--- src/rtl/kgp_risc_pkg.sv ---
// Shared KGP-RISC definitions: fetch FSM state encoding, default datapath widths
// and the architectural reset PC.
package kgp_risc_pkg;

    localparam int unsigned ADDR_W_DEF   = 32;
    localparam int unsigned INSTR_W_DEF  = 32;
    localparam logic [31:0] RESET_PC_DEF = 32'd0;

    typedef enum logic [1:0] {
        S_REQ  = 2'd0,
        S_WAIT = 2'd1,
        S_HOLD = 2'd2,
        S_ERR  = 2'd3
    } ifu_state_t;

endpackage

--- src/rtl/ifu_wait_timer.sv ---
// Loadable up-counter with a terminal-count flag, used as the fetch response watchdog.
// Only present when IFU_FETCH_TIMEOUT_EN is defined.
`ifdef IFU_FETCH_TIMEOUT_EN
module ifu_wait_timer #(
    parameter int unsigned CNT_W  = 8,
    parameter int unsigned TC_VAL = 255
) (
    input  logic clk,
    input  logic rst,
    input  logic i_load,
    input  logic i_en,
    output logic o_tc
);

    logic [CNT_W-1:0] r_cnt;

    // Flags the cycle whose increment makes the count reach TC_VAL.
    assign o_tc = i_en && (r_cnt == CNT_W'(TC_VAL - 1));

    // Wait counter: cleared on load, counts every enabled cycle.
    always_ff @(posedge clk) begin
        if (!rst) begin
            r_cnt <= {CNT_W{1'b0}};
        end else if (i_load) begin
            r_cnt <= {CNT_W{1'b0}};
        end else if (i_en) begin
            r_cnt <= r_cnt + CNT_W'(1);
        end
    end

endmodule
`endif

--- src/rtl/instruction_fetch_unit.sv ---
// KGP-RISC PC and instruction-fetch stage (req/gnt/rvalid fetch, hold-for-decode).
// Optional response watchdog enabled by IFU_FETCH_TIMEOUT_EN.
module instruction_fetch_unit
    import kgp_risc_pkg::*;
#(
    parameter int unsigned       ADDR_W      = ADDR_W_DEF,
    parameter int unsigned       INSTR_W     = INSTR_W_DEF,
    parameter logic [ADDR_W-1:0] RESET_PC    = ADDR_W'(RESET_PC_DEF),
    parameter int unsigned       TIMEOUT_CYC = 255
) (
    input  logic               clk,
    input  logic               rst,
    input  logic               halt,
    output logic               imem_req,
    output logic [ADDR_W-1:0]  imem_addr,
    input  logic               imem_gnt,
    input  logic               imem_rvalid,
    input  logic [INSTR_W-1:0] imem_rdata,
    output logic               id_valid,
    input  logic               id_ready,
    output logic [INSTR_W-1:0] id_instr,
    output logic [ADDR_W-1:0]  pc,
    input  logic [ADDR_W-1:0]  next_pc,
    output logic               fetch_err
);

    ifu_state_t          r_state;
    logic [ADDR_W-1:0]   r_pc;
    logic                r_id_valid;
    logic [INSTR_W-1:0]  r_id_instr;
    logic                w_imem_req;
    logic                w_tmr_tc;

    // Request is suppressed while reset is held so nothing is issued in the reset cycle.
    assign w_imem_req = rst && (r_state == S_REQ) && !halt;

`ifdef IFU_FETCH_TIMEOUT_EN
    localparam int unsigned CNT_W = $clog2(TIMEOUT_CYC + 1);

    logic r_fetch_err;
    logic w_tmr_load;
    logic w_tmr_en;

    assign w_tmr_load = w_imem_req && imem_gnt;
    assign w_tmr_en   = (r_state == S_WAIT) && !imem_rvalid;

    ifu_wait_timer #(
        .CNT_W  (CNT_W),
        .TC_VAL (TIMEOUT_CYC)
    ) u_wait_timer (
        .clk    (clk),
        .rst    (rst),
        .i_load (w_tmr_load),
        .i_en   (w_tmr_en),
        .o_tc   (w_tmr_tc)
    );

    assign fetch_err = r_fetch_err;
`else
    assign w_tmr_tc  = 1'b0;
    assign fetch_err = 1'b0;
`endif

    // Fetch FSM with registered PC, instruction holding register and error flag.
    always_ff @(posedge clk) begin
        if (!rst) begin
            r_state    <= S_REQ;
            r_pc       <= RESET_PC;
            r_id_valid <= 1'b0;
            r_id_instr <= {INSTR_W{1'b0}};
`ifdef IFU_FETCH_TIMEOUT_EN
            r_fetch_err <= 1'b0;
`endif
        end else begin
            case (r_state)
                S_REQ: begin
                    r_id_valid <= 1'b0;
                    if (w_imem_req && imem_gnt) begin
                        r_state <= S_WAIT;
                    end
                end
                S_WAIT: begin
                    if (imem_rvalid) begin
                        r_id_instr <= imem_rdata;
                        r_id_valid <= 1'b1;
                        r_state    <= S_HOLD;
                    end else if (w_tmr_tc) begin
`ifdef IFU_FETCH_TIMEOUT_EN
                        r_fetch_err <= 1'b1;
`endif
                        r_state <= S_ERR;
                    end
                end
                S_HOLD: begin
                    // next_pc only matters on the retire handshake edge.
                    if (id_ready) begin
                        r_pc       <= next_pc;
                        r_id_valid <= 1'b0;
                        r_state    <= S_REQ;
                    end
                end
`ifdef IFU_FETCH_TIMEOUT_EN
                S_ERR: begin
                    r_id_valid  <= 1'b0;
                    r_fetch_err <= 1'b1;
                end
`endif
                default: begin
                    r_id_valid <= 1'b0;
                    r_state    <= S_REQ;
                end
            endcase
        end
    end

    assign imem_req  = w_imem_req;
    assign imem_addr = r_pc;
    assign pc        = r_pc;
    assign id_valid  = r_id_valid;
    assign id_instr  = r_id_instr;

endmodule

--- config.mk ---
export PLATFORM = ihp-sg13g2
export DESIGN_NAME = instruction_fetch_unit
export DESIGN_NICKNAME = d
export VERILOG_FILES = /design/src/rtl/kgp_risc_pkg.sv /design/src/rtl/ifu_wait_timer.sv /design/src/rtl/instruction_fetch_unit.sv
export SDC_FILE = /design/constraint.sdc
export NUM_CORES = 1
export LEC_CHECK = 0
export BUFFER_PORTS_ARGS = -buffer_cell sg13g2_buf_2
export CAP_MARGIN = 20
export CORE_UTILIZATION = 35
export DETAILED_ROUTE_END_ITERATION = 12
export GPL_TIMING_DRIVEN = 0
export PLACE_DENSITY_LB_ADDON = 0.25
export SLEW_MARGIN = 15
export SYNTH_ARGS = -nofsm -noshare
export SYNTH_HDL_FRONTEND = slang
export SYNTH_HIERARCHICAL = 1
export SYNTH_SLANG_ARGS = --single-unit
--- constraint.sdc ---
create_clock -name clk -period 1.05 [get_ports clk]
set_input_delay 0.21 -clock clk [delete_from_list [all_inputs] [get_ports clk]]
set_output_delay 0.21 -clock clk [all_outputs]
set_load 0.05 [all_outputs]
# After elaboration in Yosys (flattened, before gate mapping)
# Cells that the tools add are included.
# totals
reg_bits,67
rom_bits,0
elab_cells,25
ram_bits,0
in_bits,70
latch_bits,0
mem_count,0
# classes
n_lt_le_gt_ge,0
shift,0
eq_ne,5
muxes,7
div,0
n_bitwise,0
n_mul,0
n_addsub,0
reduce_logical,9
# ops
cell,n
$mux W2,3
$pmux W2 S3,1
$reduce_and A2 Y1,3
$ne A2 B2 Y1 const B,2
$logic_and A1 B1 Y1,3
$reduce_and A3 Y1,1
$eq A2 B1 Y1 const B,1
$eq A2 B2 Y1 const B,1
$logic_not A2 Y1,1
$mux W1,2
$ne A2 B1 Y1 const B,1
$pmux W1 S2,1
$logic_not A1 Y1,1

# Logic depth before layout (Yosys ltp)
# Gate-level depths: netlist of run 1.
# logic_depth
ltp_word,6
depth_mapped,5
ltp_nobuf,3

# Least setup slack after synthesis of run 1
# Ideal clock, no wire load.
# synth_timing
path_type,input to output
from,input rst
to,output imem_req
stages,4
arrival_ns,0.945
path_slack_ns,-0.105
required_ns,0.840
path_buffers,2
path_cell_list,buf_8 > buf_2 > nand2b_1 > nor3_1
# synth_between
elab_chain_len,2
# synth_rtl
item,line_no,source
from (decl),instruction_fetch_unit.sv:12,"input logic rst,"
$logic_and A1 B1 Y1 (2 in series),instruction_fetch_unit.sv:35,assign w_imem_req = rst && (r_state == S_REQ) && !halt;
to (decl),instruction_fetch_unit.sv:14,"output logic imem_req,"
# Every way passes these cells.

# Worst setup path after layout of run 1
# layout_timing
from,register r_state[1]
to,output imem_req
# layout_between
elab_chain_len,3
# layout_rtl
item,line_no,source
from (decl),instruction_fetch_unit.sv:27,ifu_state_t r_state;
from (signal assigned),instruction_fetch_unit.sv:67,r_state <= S_REQ;
from (signal assigned),instruction_fetch_unit.sv:79,r_state <= S_WAIT;
from (signal assigned),instruction_fetch_unit.sv:86,r_state <= S_HOLD;
$logic_not A2 Y1,instruction_fetch_unit.sv:35,
$logic_and A1 B1 Y1 (2 in series),instruction_fetch_unit.sv:35,
# Every way passes these cells.

==> impl_metrics.env, run 1 <==
export IMPL_synth_cell_area_sq_mm=0.00567
export IMPL_p_sw_mw=1.05
export IMPL_hold_violations=0
export IMPL_r2r_start="r_state[0]"
export IMPL_fmax_mhz=926
export IMPL_drt_pass1_iterations=4
export IMPL_grt_busiest_layer="Metal2"
export IMPL_p_sw_frac=0.177
export IMPL_fin_tns_setup_ns=-0.0297
export IMPL_r2r_cells=6
export IMPL_cts_root_buf="buf_4"
export IMPL_gp_congestion=0.518
export IMPL_design_area_sq_mm=0.00858
export IMPL_power_frac_seq=0.595
export IMPL_cts_sinks=67
export IMPL_place_area_sq_mm=0.00786
export IMPL_grt_max_degree=17
export IMPL_tightestPinTransition_ns=0.194
export IMPL_p_leak_nw=502
export IMPL_fp_coreArea_sq_mm=0.0158
export IMPL_cp_start_kind="register"
export IMPL_grtUsagemetal4=0.00311
export IMPL_clkTransAtPathRegs_ns=0.03
export IMPL_rsz0062_at_grt="true"
export IMPL_powerDensity_mw_per_mm2=692
export IMPL_r2r_slack_ns=0.07
export IMPL_worst_slack_ns=-0.0297
export IMPL_crit_arrival_ns=0.87
export IMPL_hold_path_cell_count=3
export IMPL_cts_hold_buf=0
export IMPL_dieArea_sq_mm=0.0263
export IMPL_path_class="register to primary output"
export IMPL_reg2reg_to="imem_addr[27]"
export IMPL_clk_path_buf_depth=2
export IMPL_antenna_left=0
export IMPL_cp_max_fo=6
export IMPL_maxSlewViolCount=0
export IMPL_clkLatencyLatePin_ns=0.33
export IMPL_viasPerCell=4.82
export IMPL_drv_cap=0
export IMPL_clockPowerShare=0.325
export IMPL_io_buffers=166
export IMPL_syn_inst=338
export IMPL_use_metal3=0.111
export IMPL_grt_pass1_wl_microns=23500
export IMPL_num_vias=3040
export IMPL_area_growth_pct=51.3
export IMPL_slew_headroom=0.923
export IMPL_setup_viol=1
export IMPL_drv_fanout=1
export IMPL_ys_warn_count=3
export IMPL_tap_cells=0
export IMPL_combPwrFrac=0.081
export IMPL_worstHoldPathType="primary input to register"
export IMPL_drt_metal2_wl_microns=8790
export IMPL_dr_wl_metal4_microns=427
export IMPL_min_to="id_instr[12]"
export IMPL_initial_utilization=0.359
export IMPL_drive_gt1_frac=0.350
export IMPL_detailedPlace_worstSlack_ns=-0.274
export IMPL_post_route_min_period_ns=1.08
export IMPL_fin_crit_sh=1.03
export IMPL_cts_made_buffers=17
export IMPL_hp_start="imem_rdata[12]"
export IMPL_ys_seq_area_frac=0.579
export IMPL_skew_ns=0.00366
export IMPL_synth_cell_types=18
export IMPL_wl_per_cell_microns=23.9
export IMPL_die_w_microns=162
export IMPL_grt_metal2_usage=0.216
export IMPL_ys_seq_elements=67
export IMPL_avgSynthCellArea_sq_um=16.8
export IMPL_grt_pass1_vias=3332
export IMPL_grt_ovfl_total=0
export IMPL_cp_required_ns=0.84
export IMPL_insertedDiodeCount=0
export IMPL_finalPower_mw=5.94
export IMPL_antenna_found_initial=0
export IMPL_drcViolationCount=0
export IMPL_ctsHtreeMaxLevel=4
export IMPL_wl_metal3_microns=5860
export IMPL_crit_path_end_kind="primary output"
export IMPL_drtIter0Drc=106
export IMPL_ioPinCount=169
export IMPL_die_h_microns=162
export IMPL_grtUsageTotal=0.0795
export IMPL_ir_drop_uv=10900
export IMPL_row_count=33
export IMPL_violations="fanout limit, setup timing"
export IMPL_nets=690
export IMPL_status="finished, violations left"
export IMPL_wl_microns=15100
export IMPL_dp_final_hpwl_microns=12500
export IMPL_cts_tree="built"
export IMPL_cellInternalPower_mw=4.89
[final cells by class]
class | count | area (sq um)
inverters | 1 | 5.44
repair buffers | 197 | 1930
flip-flops and latches | 67 | 3290
multi-input cells | 206 | 1780
tie cells | 68 | 494
plain buffers | 62 | 626
fillers | 941 | 7230
clock buffers | 17 | 392
clock inverters | 13 | 70.8
[logic make-up (layout without fill, tap and decap cells)]
group,count (synthesis),count (layout),share of synthesized area
buffers and inverters,63,290,0.107
other,2,68,0.00256
AO/OA/AOI/OAI,67,67,0.107
flip-flops,67,67,0.579
multiplexers,1,1,0.00320
AND/OR/NAND/NOR,138,138,0.201
[cell usage after synthesis]
cell / instances / area (sq um)
dfrbpq_1: 67 / 3280
nand2_1: 65 / 472
nand3_1: 65 / 590
o21ai_1: 65 / 590
buf_1: 42 / 305
buf_4: 8 / 116
buf_2: 7 / 63.5
buf_8: 5 / 118
a21oi_1: 2 / 18.1
nand2b_1: 2 / 18.1
nand3b_1: 2 / 25.4
nor2_1: 2 / 14.5
inv_1: 1 / 5.44
mux2_1: 1 / 18.1
nor3_1: 1 / 9.07
or2_1: 1 / 9.07
tiehi: 1 / 7.26
tielo: 1 / 7.26
[state kept, by name, summed over array words and instances (netlist names)]
name and flops:
id_valid 1, r_state 2, id_instr 32, imem_addr 32
[through the flow]
step	hold WS (ns)	instances	util
2_1_floorplan	0.306	404	-
6_report	0.0520	631	0.543
5_1_grt	0.0218	631	0.543
3_3_place_gp	0.274	570	0.485
3_5_place_dp	0.281	598	0.497
4_1_cts	0.0385	630	0.534
[critical path: stages (launching register included)]
cell	delay, ns
dfrbpq_2	0.20
nand2b_2	0.12
nor3_2	0.12
buf_8	0.11
[power groups by stage]
stage	clock network (mW)	registers (mW)	logic, mW
detailed placement	0	3.57	0.445
global route	2.09	3.53	0.525
CTS	1.97	3.53	0.459
finish	1.93	3.53	0.479
floorplan	0	3.63	0.186
global placement	0	3.56	0.421
[what timing repair did]
item | in CTS | in global routing
endpoints found under the setup margin | 63 | 39
resized for setup | 25 | 16
pin swaps | 1 | 7
setup buffers | 2 | 1
[worst max path at each step]
stage,start,endpoint,slack (ns),cells past startpoint
after CTS,r_state[1],imem_req,-0.04,3
after global placement,rst,imem_req,0.09,5
after detailed placement,imem_rvalid,id_instr[17],-0.27,8
after global routing,r_state[1],imem_req,-0.11,3
after floorplan,rst,imem_req,0.1,4
final,r_state[1],imem_req,-0.03,3
[metal layers]
metal	vias up	part of all wire
Metal2	1313	0.58
Metal5	-	0
Metal4	0	0.028
Metal3	51	0.39
Metal1	1676	-
[placed cells by master, fill, tap and decap left out, types with 2 or more instances in the layout]
| cell type | instances |
|---|---|
| tiehi | 67 |
| o21ai_1 | 65 |
| nor2_1 | 2 |
| inv_1 | 14 |
| buf_16 | 2 |
| a21oi_1 | 2 |
| buf_8 | 28 |
| buf_1 | 59 |
| dfrbpq_1 | 65 |
| dfrbpq_2 | 2 |
| nand3_1 | 65 |
| nand3b_1 | 2 |
| buf_2 | 174 |
| nand2_1 | 65 |
| buf_4 | 13 |
(Power assumes the default switching activity.)
==> run 2: changes to the inputs <==
--- a/config.mk
+++ b/config.mk
@@ -6,9 +6,9 @@
 export NUM_CORES = 1
 export LEC_CHECK = 0
+export ABC_CLOCK_PERIOD_IN_PS = 1050
 export BUFFER_PORTS_ARGS = -buffer_cell sg13g2_buf_2
 export CAP_MARGIN = 20
 export CORE_UTILIZATION = 35
 export DETAILED_ROUTE_END_ITERATION = 12
-export GPL_TIMING_DRIVEN = 0
 export PLACE_DENSITY_LB_ADDON = 0.25
 export SLEW_MARGIN = 15
==> constraint.sdc (replaced) <==
create_clock -name clk -period 1.05 [get_ports clk]
set_input_delay 0.105 -clock clk [delete_from_list [all_inputs] [get_ports clk]]
set_output_delay 0.105 -clock clk [all_outputs]
set_load 0.05 [all_outputs]
==> run 2 against run 1 <==
Effect of this change: the flow finishes with violations (fanout limit); register-to-register slack better by 0.02 ns; routed wire length shrank 6.0%; cell area rose by 6.4%; critical endpoint unchanged; critical path type unchanged.
==> impl_metrics.env, run 2 (synthesis results as in run 1) <==
export IMPL_status="finished, violations left"
export IMPL_violations="fanout limit"
export IMPL_ir_drop_uv=12800
export IMPL_cts_root_buf="buf_4"
export IMPL_multi_input_area_sq_mm=0.00177
export IMPL_antenna_left=0
export IMPL_dp_final_hpwl_microns=11000
export IMPL_num_vias=3115
export IMPL_fin_tns_setup_ns=0
export IMPL_crit_arrival_ns=0.89
export IMPL_drive_gt1_frac=0.308
export IMPL_grt_ovfl_total=0
export IMPL_postCtsSetupBuffers=0
export IMPL_grt_max_degree=17
export IMPL_final_common_cell="buf_2"
export IMPL_cp_max_fo=6
export IMPL_clkLatencyLatePin_ns=0.33
export IMPL_fillers=886
export IMPL_tap_cells=0
export IMPL_mostFrequentLayoutCells="buf_2 (176), dlygate4sd3_1 (67), tiehi (67)"
export IMPL_nets=719
export IMPL_cts_tree="built"
export IMPL_fin_crit_sh=0.943
export IMPL_wl_per_cell_microns=21.5
export IMPL_insertedDiodeCount=0
export IMPL_setup_viol=0
export IMPL_cts_sinks=67
export IMPL_hold_violations=0
export IMPL_initial_utilization=0.359
export IMPL_antenna_found_initial=0
export IMPL_r2r_slack_ns=0.09
export IMPL_skew_ns=0.00553
export IMPL_fp_coreArea_sq_mm=0.0158
export IMPL_io_buffers=167
export IMPL_drtIter0Drc=155
export IMPL_grt_pass1_wl_microns=21700
export IMPL_cp_required_ns=0.94
export IMPL_dieArea_sq_mm=0.0263
export IMPL_gp_congestion=0.546
export IMPL_crit_path_end_kind="primary output"
export IMPL_worstHoldPathType="primary input to register"
export IMPL_post_route_min_period_ns=0.990
export IMPL_rsz0062_at_grt="true"
export IMPL_p_leak_nw=485
export IMPL_path_class="register to primary output"
export IMPL_viasPerCell=4.72
export IMPL_wl_microns=14200
export IMPL_drv_cap=0
export IMPL_drv_fanout=1
export IMPL_fmax_mhz=1010
export IMPL_drt_pass1_iterations=4
export IMPL_die_w_microns=162
export IMPL_drt_metal2_wl_microns=8680
export IMPL_die_h_microns=162
export IMPL_final_core_utilization=0.577
export IMPL_regArea_sq_mm=0.00328
export IMPL_powerDensity_mw_per_mm2=661
export IMPL_drcViolationCount=0
export IMPL_ioPinCount=169
export IMPL_whs_ns=0.0544
export IMPL_tightestPinTransition_ns=0.187
export IMPL_cts_made_buffers=17
export IMPL_cp_start_kind="register"
export IMPL_area_growth_pct=61.0
export IMPL_clkTransAtPathRegs_ns=0.03
export IMPL_ctsHtreeMaxLevel=4
export IMPL_wl_metal3_microns=5400
export IMPL_slew_headroom=0.925
export IMPL_grtUsageTotal=0.0733
export IMPL_grt_pass1_vias=3253
export IMPL_clk_path_buf_depth=2
export IMPL_maxSlewViolCount=0
export IMPL_dr_wl_metal4_microns=93
export IMPL_row_count=33
-- run 2: changes by cell type in the layout (fill, tap and decap cells not counted), sizes merged --
cell and change:
buf -38, dlygate4sd3 +67
-- run 2: routing by layer --
layer	part of all wire	GRT usage	vias up
Metal1	-	-	1726
Metal2	0.61	0.202	1352
Metal3	0.38	0.103	35
Metal4	0.0066	0	2
Metal5	0.00035	0	-
-- run 2: final timing paths --
kind                   to          from  cells past startpoint
max              imem_req    r_state[1]                      3
min            r_state[0]           rst                      3
max reg2reg  id_instr[12]    r_state[1]                      6
min reg2reg  id_instr[18]  id_instr[18]                      2
-- run 2: worst max-delay path, cell delays in order, from the launching register on --
cell and delay, ns:
dfrbpq_1 0.21, nand2b_1 0.12, nor3_2 0.11, buf_8 0.12
-- run 2: stage by stage --
step / std cells / total power [mW] / area (sq um) / setup WS, ns
6_report: 660 / 6.04 / 9130 / 0.0599
5_1_grt: 660 / 6.26 / 9130 / -0.0341
4_1_cts: 658 / 6.09 / 9070 / 0.00468
3_5_place_dp: 563 / 3.99 / 7550 / 0.0689
3_3_place_gp: 563 / 3.98 / 7550 / 0.0866
2_1_floorplan: 404 / 3.82 / 6150 / 0.105
-- run 2: area by class of cell --
| cell class | instances | area share |
|---|---|---|
| timing repair buffer | 288 | 0.341 |
| tie | 68 | 0.0541 |
| inverter | 1 | 0.000596 |
| clock buffer | 17 | 0.0429 |
| clock inverter | 13 | 0.00775 |
| sequential | 67 | 0.360 |
| multi-input combinational | 206 | 0.194 |
-- run 2: report_power, final --
part,switching [mW],internal (mW)
Combinational,0.291,0.294
Clock,0.735,1.18
Sequential,0.0192,3.51
Total,1.05,4.99
-- run 2: timing repair --
item,in CTS,in global routing
hold buffers,65,2
gates resized for setup,0,5
endpoints found under the setup margin,0,8
endpoints found under the hold margin,65,2
==> run 3: changes to the inputs <==
Settings changed: GPL_TIMING_DRIVEN from default to 0.
==> run 3 against run 2 <==
Effect of this change: maximum frequency fell by 0.20%; power rose by 1.0%; routed wire length rose by 16%; cell area rose by 5.1%; hold slack got worse by 0.037 ns; non-clock buffer count rose by 40; count of clock-buffer cells in the layout did not move; the flow still finishes with violations (fanout limit).
==> impl_metrics.env, run 3 (synthesis results as in run 1) <==
export IMPL_viasPerCell=4.76
export IMPL_die_w_microns=162
export IMPL_routed_top_layer="Metal4"
export IMPL_min_to="r_state[0]"
export IMPL_mostFrequentLayoutCells="buf_2 (177), tiehi (67), dlygate4sd3_1 (66)"
export IMPL_violations="fanout limit"
export IMPL_drcViolationCount=0
export IMPL_dp_final_hpwl_microns=12400
export IMPL_insertedDiodeCount=0
export IMPL_maxSlewViolCount=0
export IMPL_status="finished, violations left"
export IMPL_area_growth_pct=69.3
export IMPL_whs_ns=0.0177
export IMPL_num_vias=3334
export IMPL_wl_per_cell_microns=23.5
export IMPL_final_common_cell="buf_2"
export IMPL_ir_drop_uv=9460
export IMPL_skew_ns=0.00331
export IMPL_drive_gt1_frac=0.314
export IMPL_hold_path_cell_count=4
export IMPL_tap_cells=0
export IMPL_grt_pass1_wl_microns=24800
export IMPL_final_core_utilization=0.607
export IMPL_hold_violations=0
export IMPL_clkLatencyLatePin_ns=0.33
export IMPL_fin_crit_sh=0.945
export IMPL_nets=759
export IMPL_dr_wl_metal4_microns=180
export IMPL_drt_metal2_wl_microns=9890
export IMPL_drtIter0Drc=162
export IMPL_final_cell_count_no_fill=700
export IMPL_row_count=33
export IMPL_ioPinCount=169
export IMPL_cts_sinks=67
export IMPL_crit_arrival_ns=1.18
export IMPL_io_buffers=166
export IMPL_grt_max_degree=17
export IMPL_r2r_slack_ns=0.06
export IMPL_grtUsageTotal=0.0838
export IMPL_worst_slack_ns=0.0579
export IMPL_dieArea_sq_mm=0.0263
export IMPL_tightestPinTransition_ns=0.212
export IMPL_p_leak_nw=459
export IMPL_ctsHtreeMaxLevel=4
export IMPL_hp_start="imem_gnt"
export IMPL_r2r_cells=6
export IMPL_grt_ovfl_total=0
export IMPL_drv_cap=0
export IMPL_detailedPlace_worstSlack_ns=-0.249
export IMPL_wl_metal3_microns=6350
export IMPL_cp_required_ns=1.24
export IMPL_dp_cells=598
export IMPL_reg2reg_to="id_instr[25]"
export IMPL_clk_path_buf_depth=2
export IMPL_cts_root_buf="buf_4"
export IMPL_wl_microns=16400
export IMPL_place_area_sq_mm=0.00786
export IMPL_drt_pass1_iterations=4
export IMPL_grt_pass1_vias=3544
export IMPL_r2r_start="r_state[1]"
export IMPL_worstHoldPathType="primary input to register"
export IMPL_cts_tree="built"
export IMPL_antenna_left=0
export IMPL_fmax_mhz=1010
export IMPL_die_h_microns=162
export IMPL_cts_made_buffers=17
export IMPL_design_area_sq_mm=0.00959
export IMPL_initial_utilization=0.359
export IMPL_cp_max_fo=8
export IMPL_cp_start_kind="register"
export IMPL_clkTransAtPathRegs_ns=0.03
export IMPL_path_class="register to register"
export IMPL_powerDensity_mw_per_mm2=636
export IMPL_post_route_min_period_ns=0.992
export IMPL_crit_path_end_kind="register"
export IMPL_gp_congestion=0.548
export IMPL_slew_headroom=0.915
export IMPL_setup_viol=0
export IMPL_antenna_found_initial=0
export IMPL_fp_coreArea_sq_mm=0.0158
export IMPL_drv_fanout=1
run 3: metal layers:
metal | vias up | track usage
Metal2 | 1493 | 0.229
Metal1 | 1807 | -
Metal4 | 0 | 0.00104
Metal5 | - | 0
Metal3 | 34 | 0.118
run 3: how the worst max path moves through the flow:
stage                               to  cells past startpoint        from
after global placement    id_instr[21]                      4  r_state[0]
after global routing          imem_req                      3  r_state[1]
after CTS                 id_instr[16]                      7  r_state[1]
after floorplan               imem_req                      4         rst
after detailed placement  imem_addr[5]                      7  r_state[0]
final                     id_instr[25]                      6  r_state[1]
run 3: area by class of cell:
class | count | area, sq um
timing repair buffer | 266 | 2960
tie | 68 | 494
clock buffer | 17 | 392
clock inverter | 13 | 70.8
multi-input combinational | 206 | 1770
sequential | 67 | 3290
buffer | 62 | 617
fill | 870 | 6210
inverter | 1 | 5.44
run 3: critical path, stage by stage (launching register included):
cell and delay (ns):
dfrbpq_2 0.20, nand3b_1 0.16, buf_4 0.12, buf_8 0.08, buf_4 0.08, buf_4 0.10, o21ai_1 0.12
run 3: power breakdown:
| part | internal (mW) | switching (mW) |
|---|---|---|
| registers | 3.51 | 0.0177 |
| clock network | 1.18 | 0.753 |
| logic | 0.318 | 0.314 |
| total | 5.01 | 1.08 |
run 3: what timing repair did:
item	4_1_cts	5_1_grt
hold endpoints to repair	66	0
setup buffers	2	4
hold buffers	66	0
gates resized for setup	22	11
endpoints found under the setup margin	60	41
pin swaps	2	5
run 3: stage by stage:
step	power, mW	setup TNS (ns)
5_1_grt	6.30	-0.0127
2_1_floorplan	3.82	0
3_3_place_gp	3.99	0
6_report	6.10	0
4_1_cts	6.12	0
3_5_place_dp	4.01	-11.68
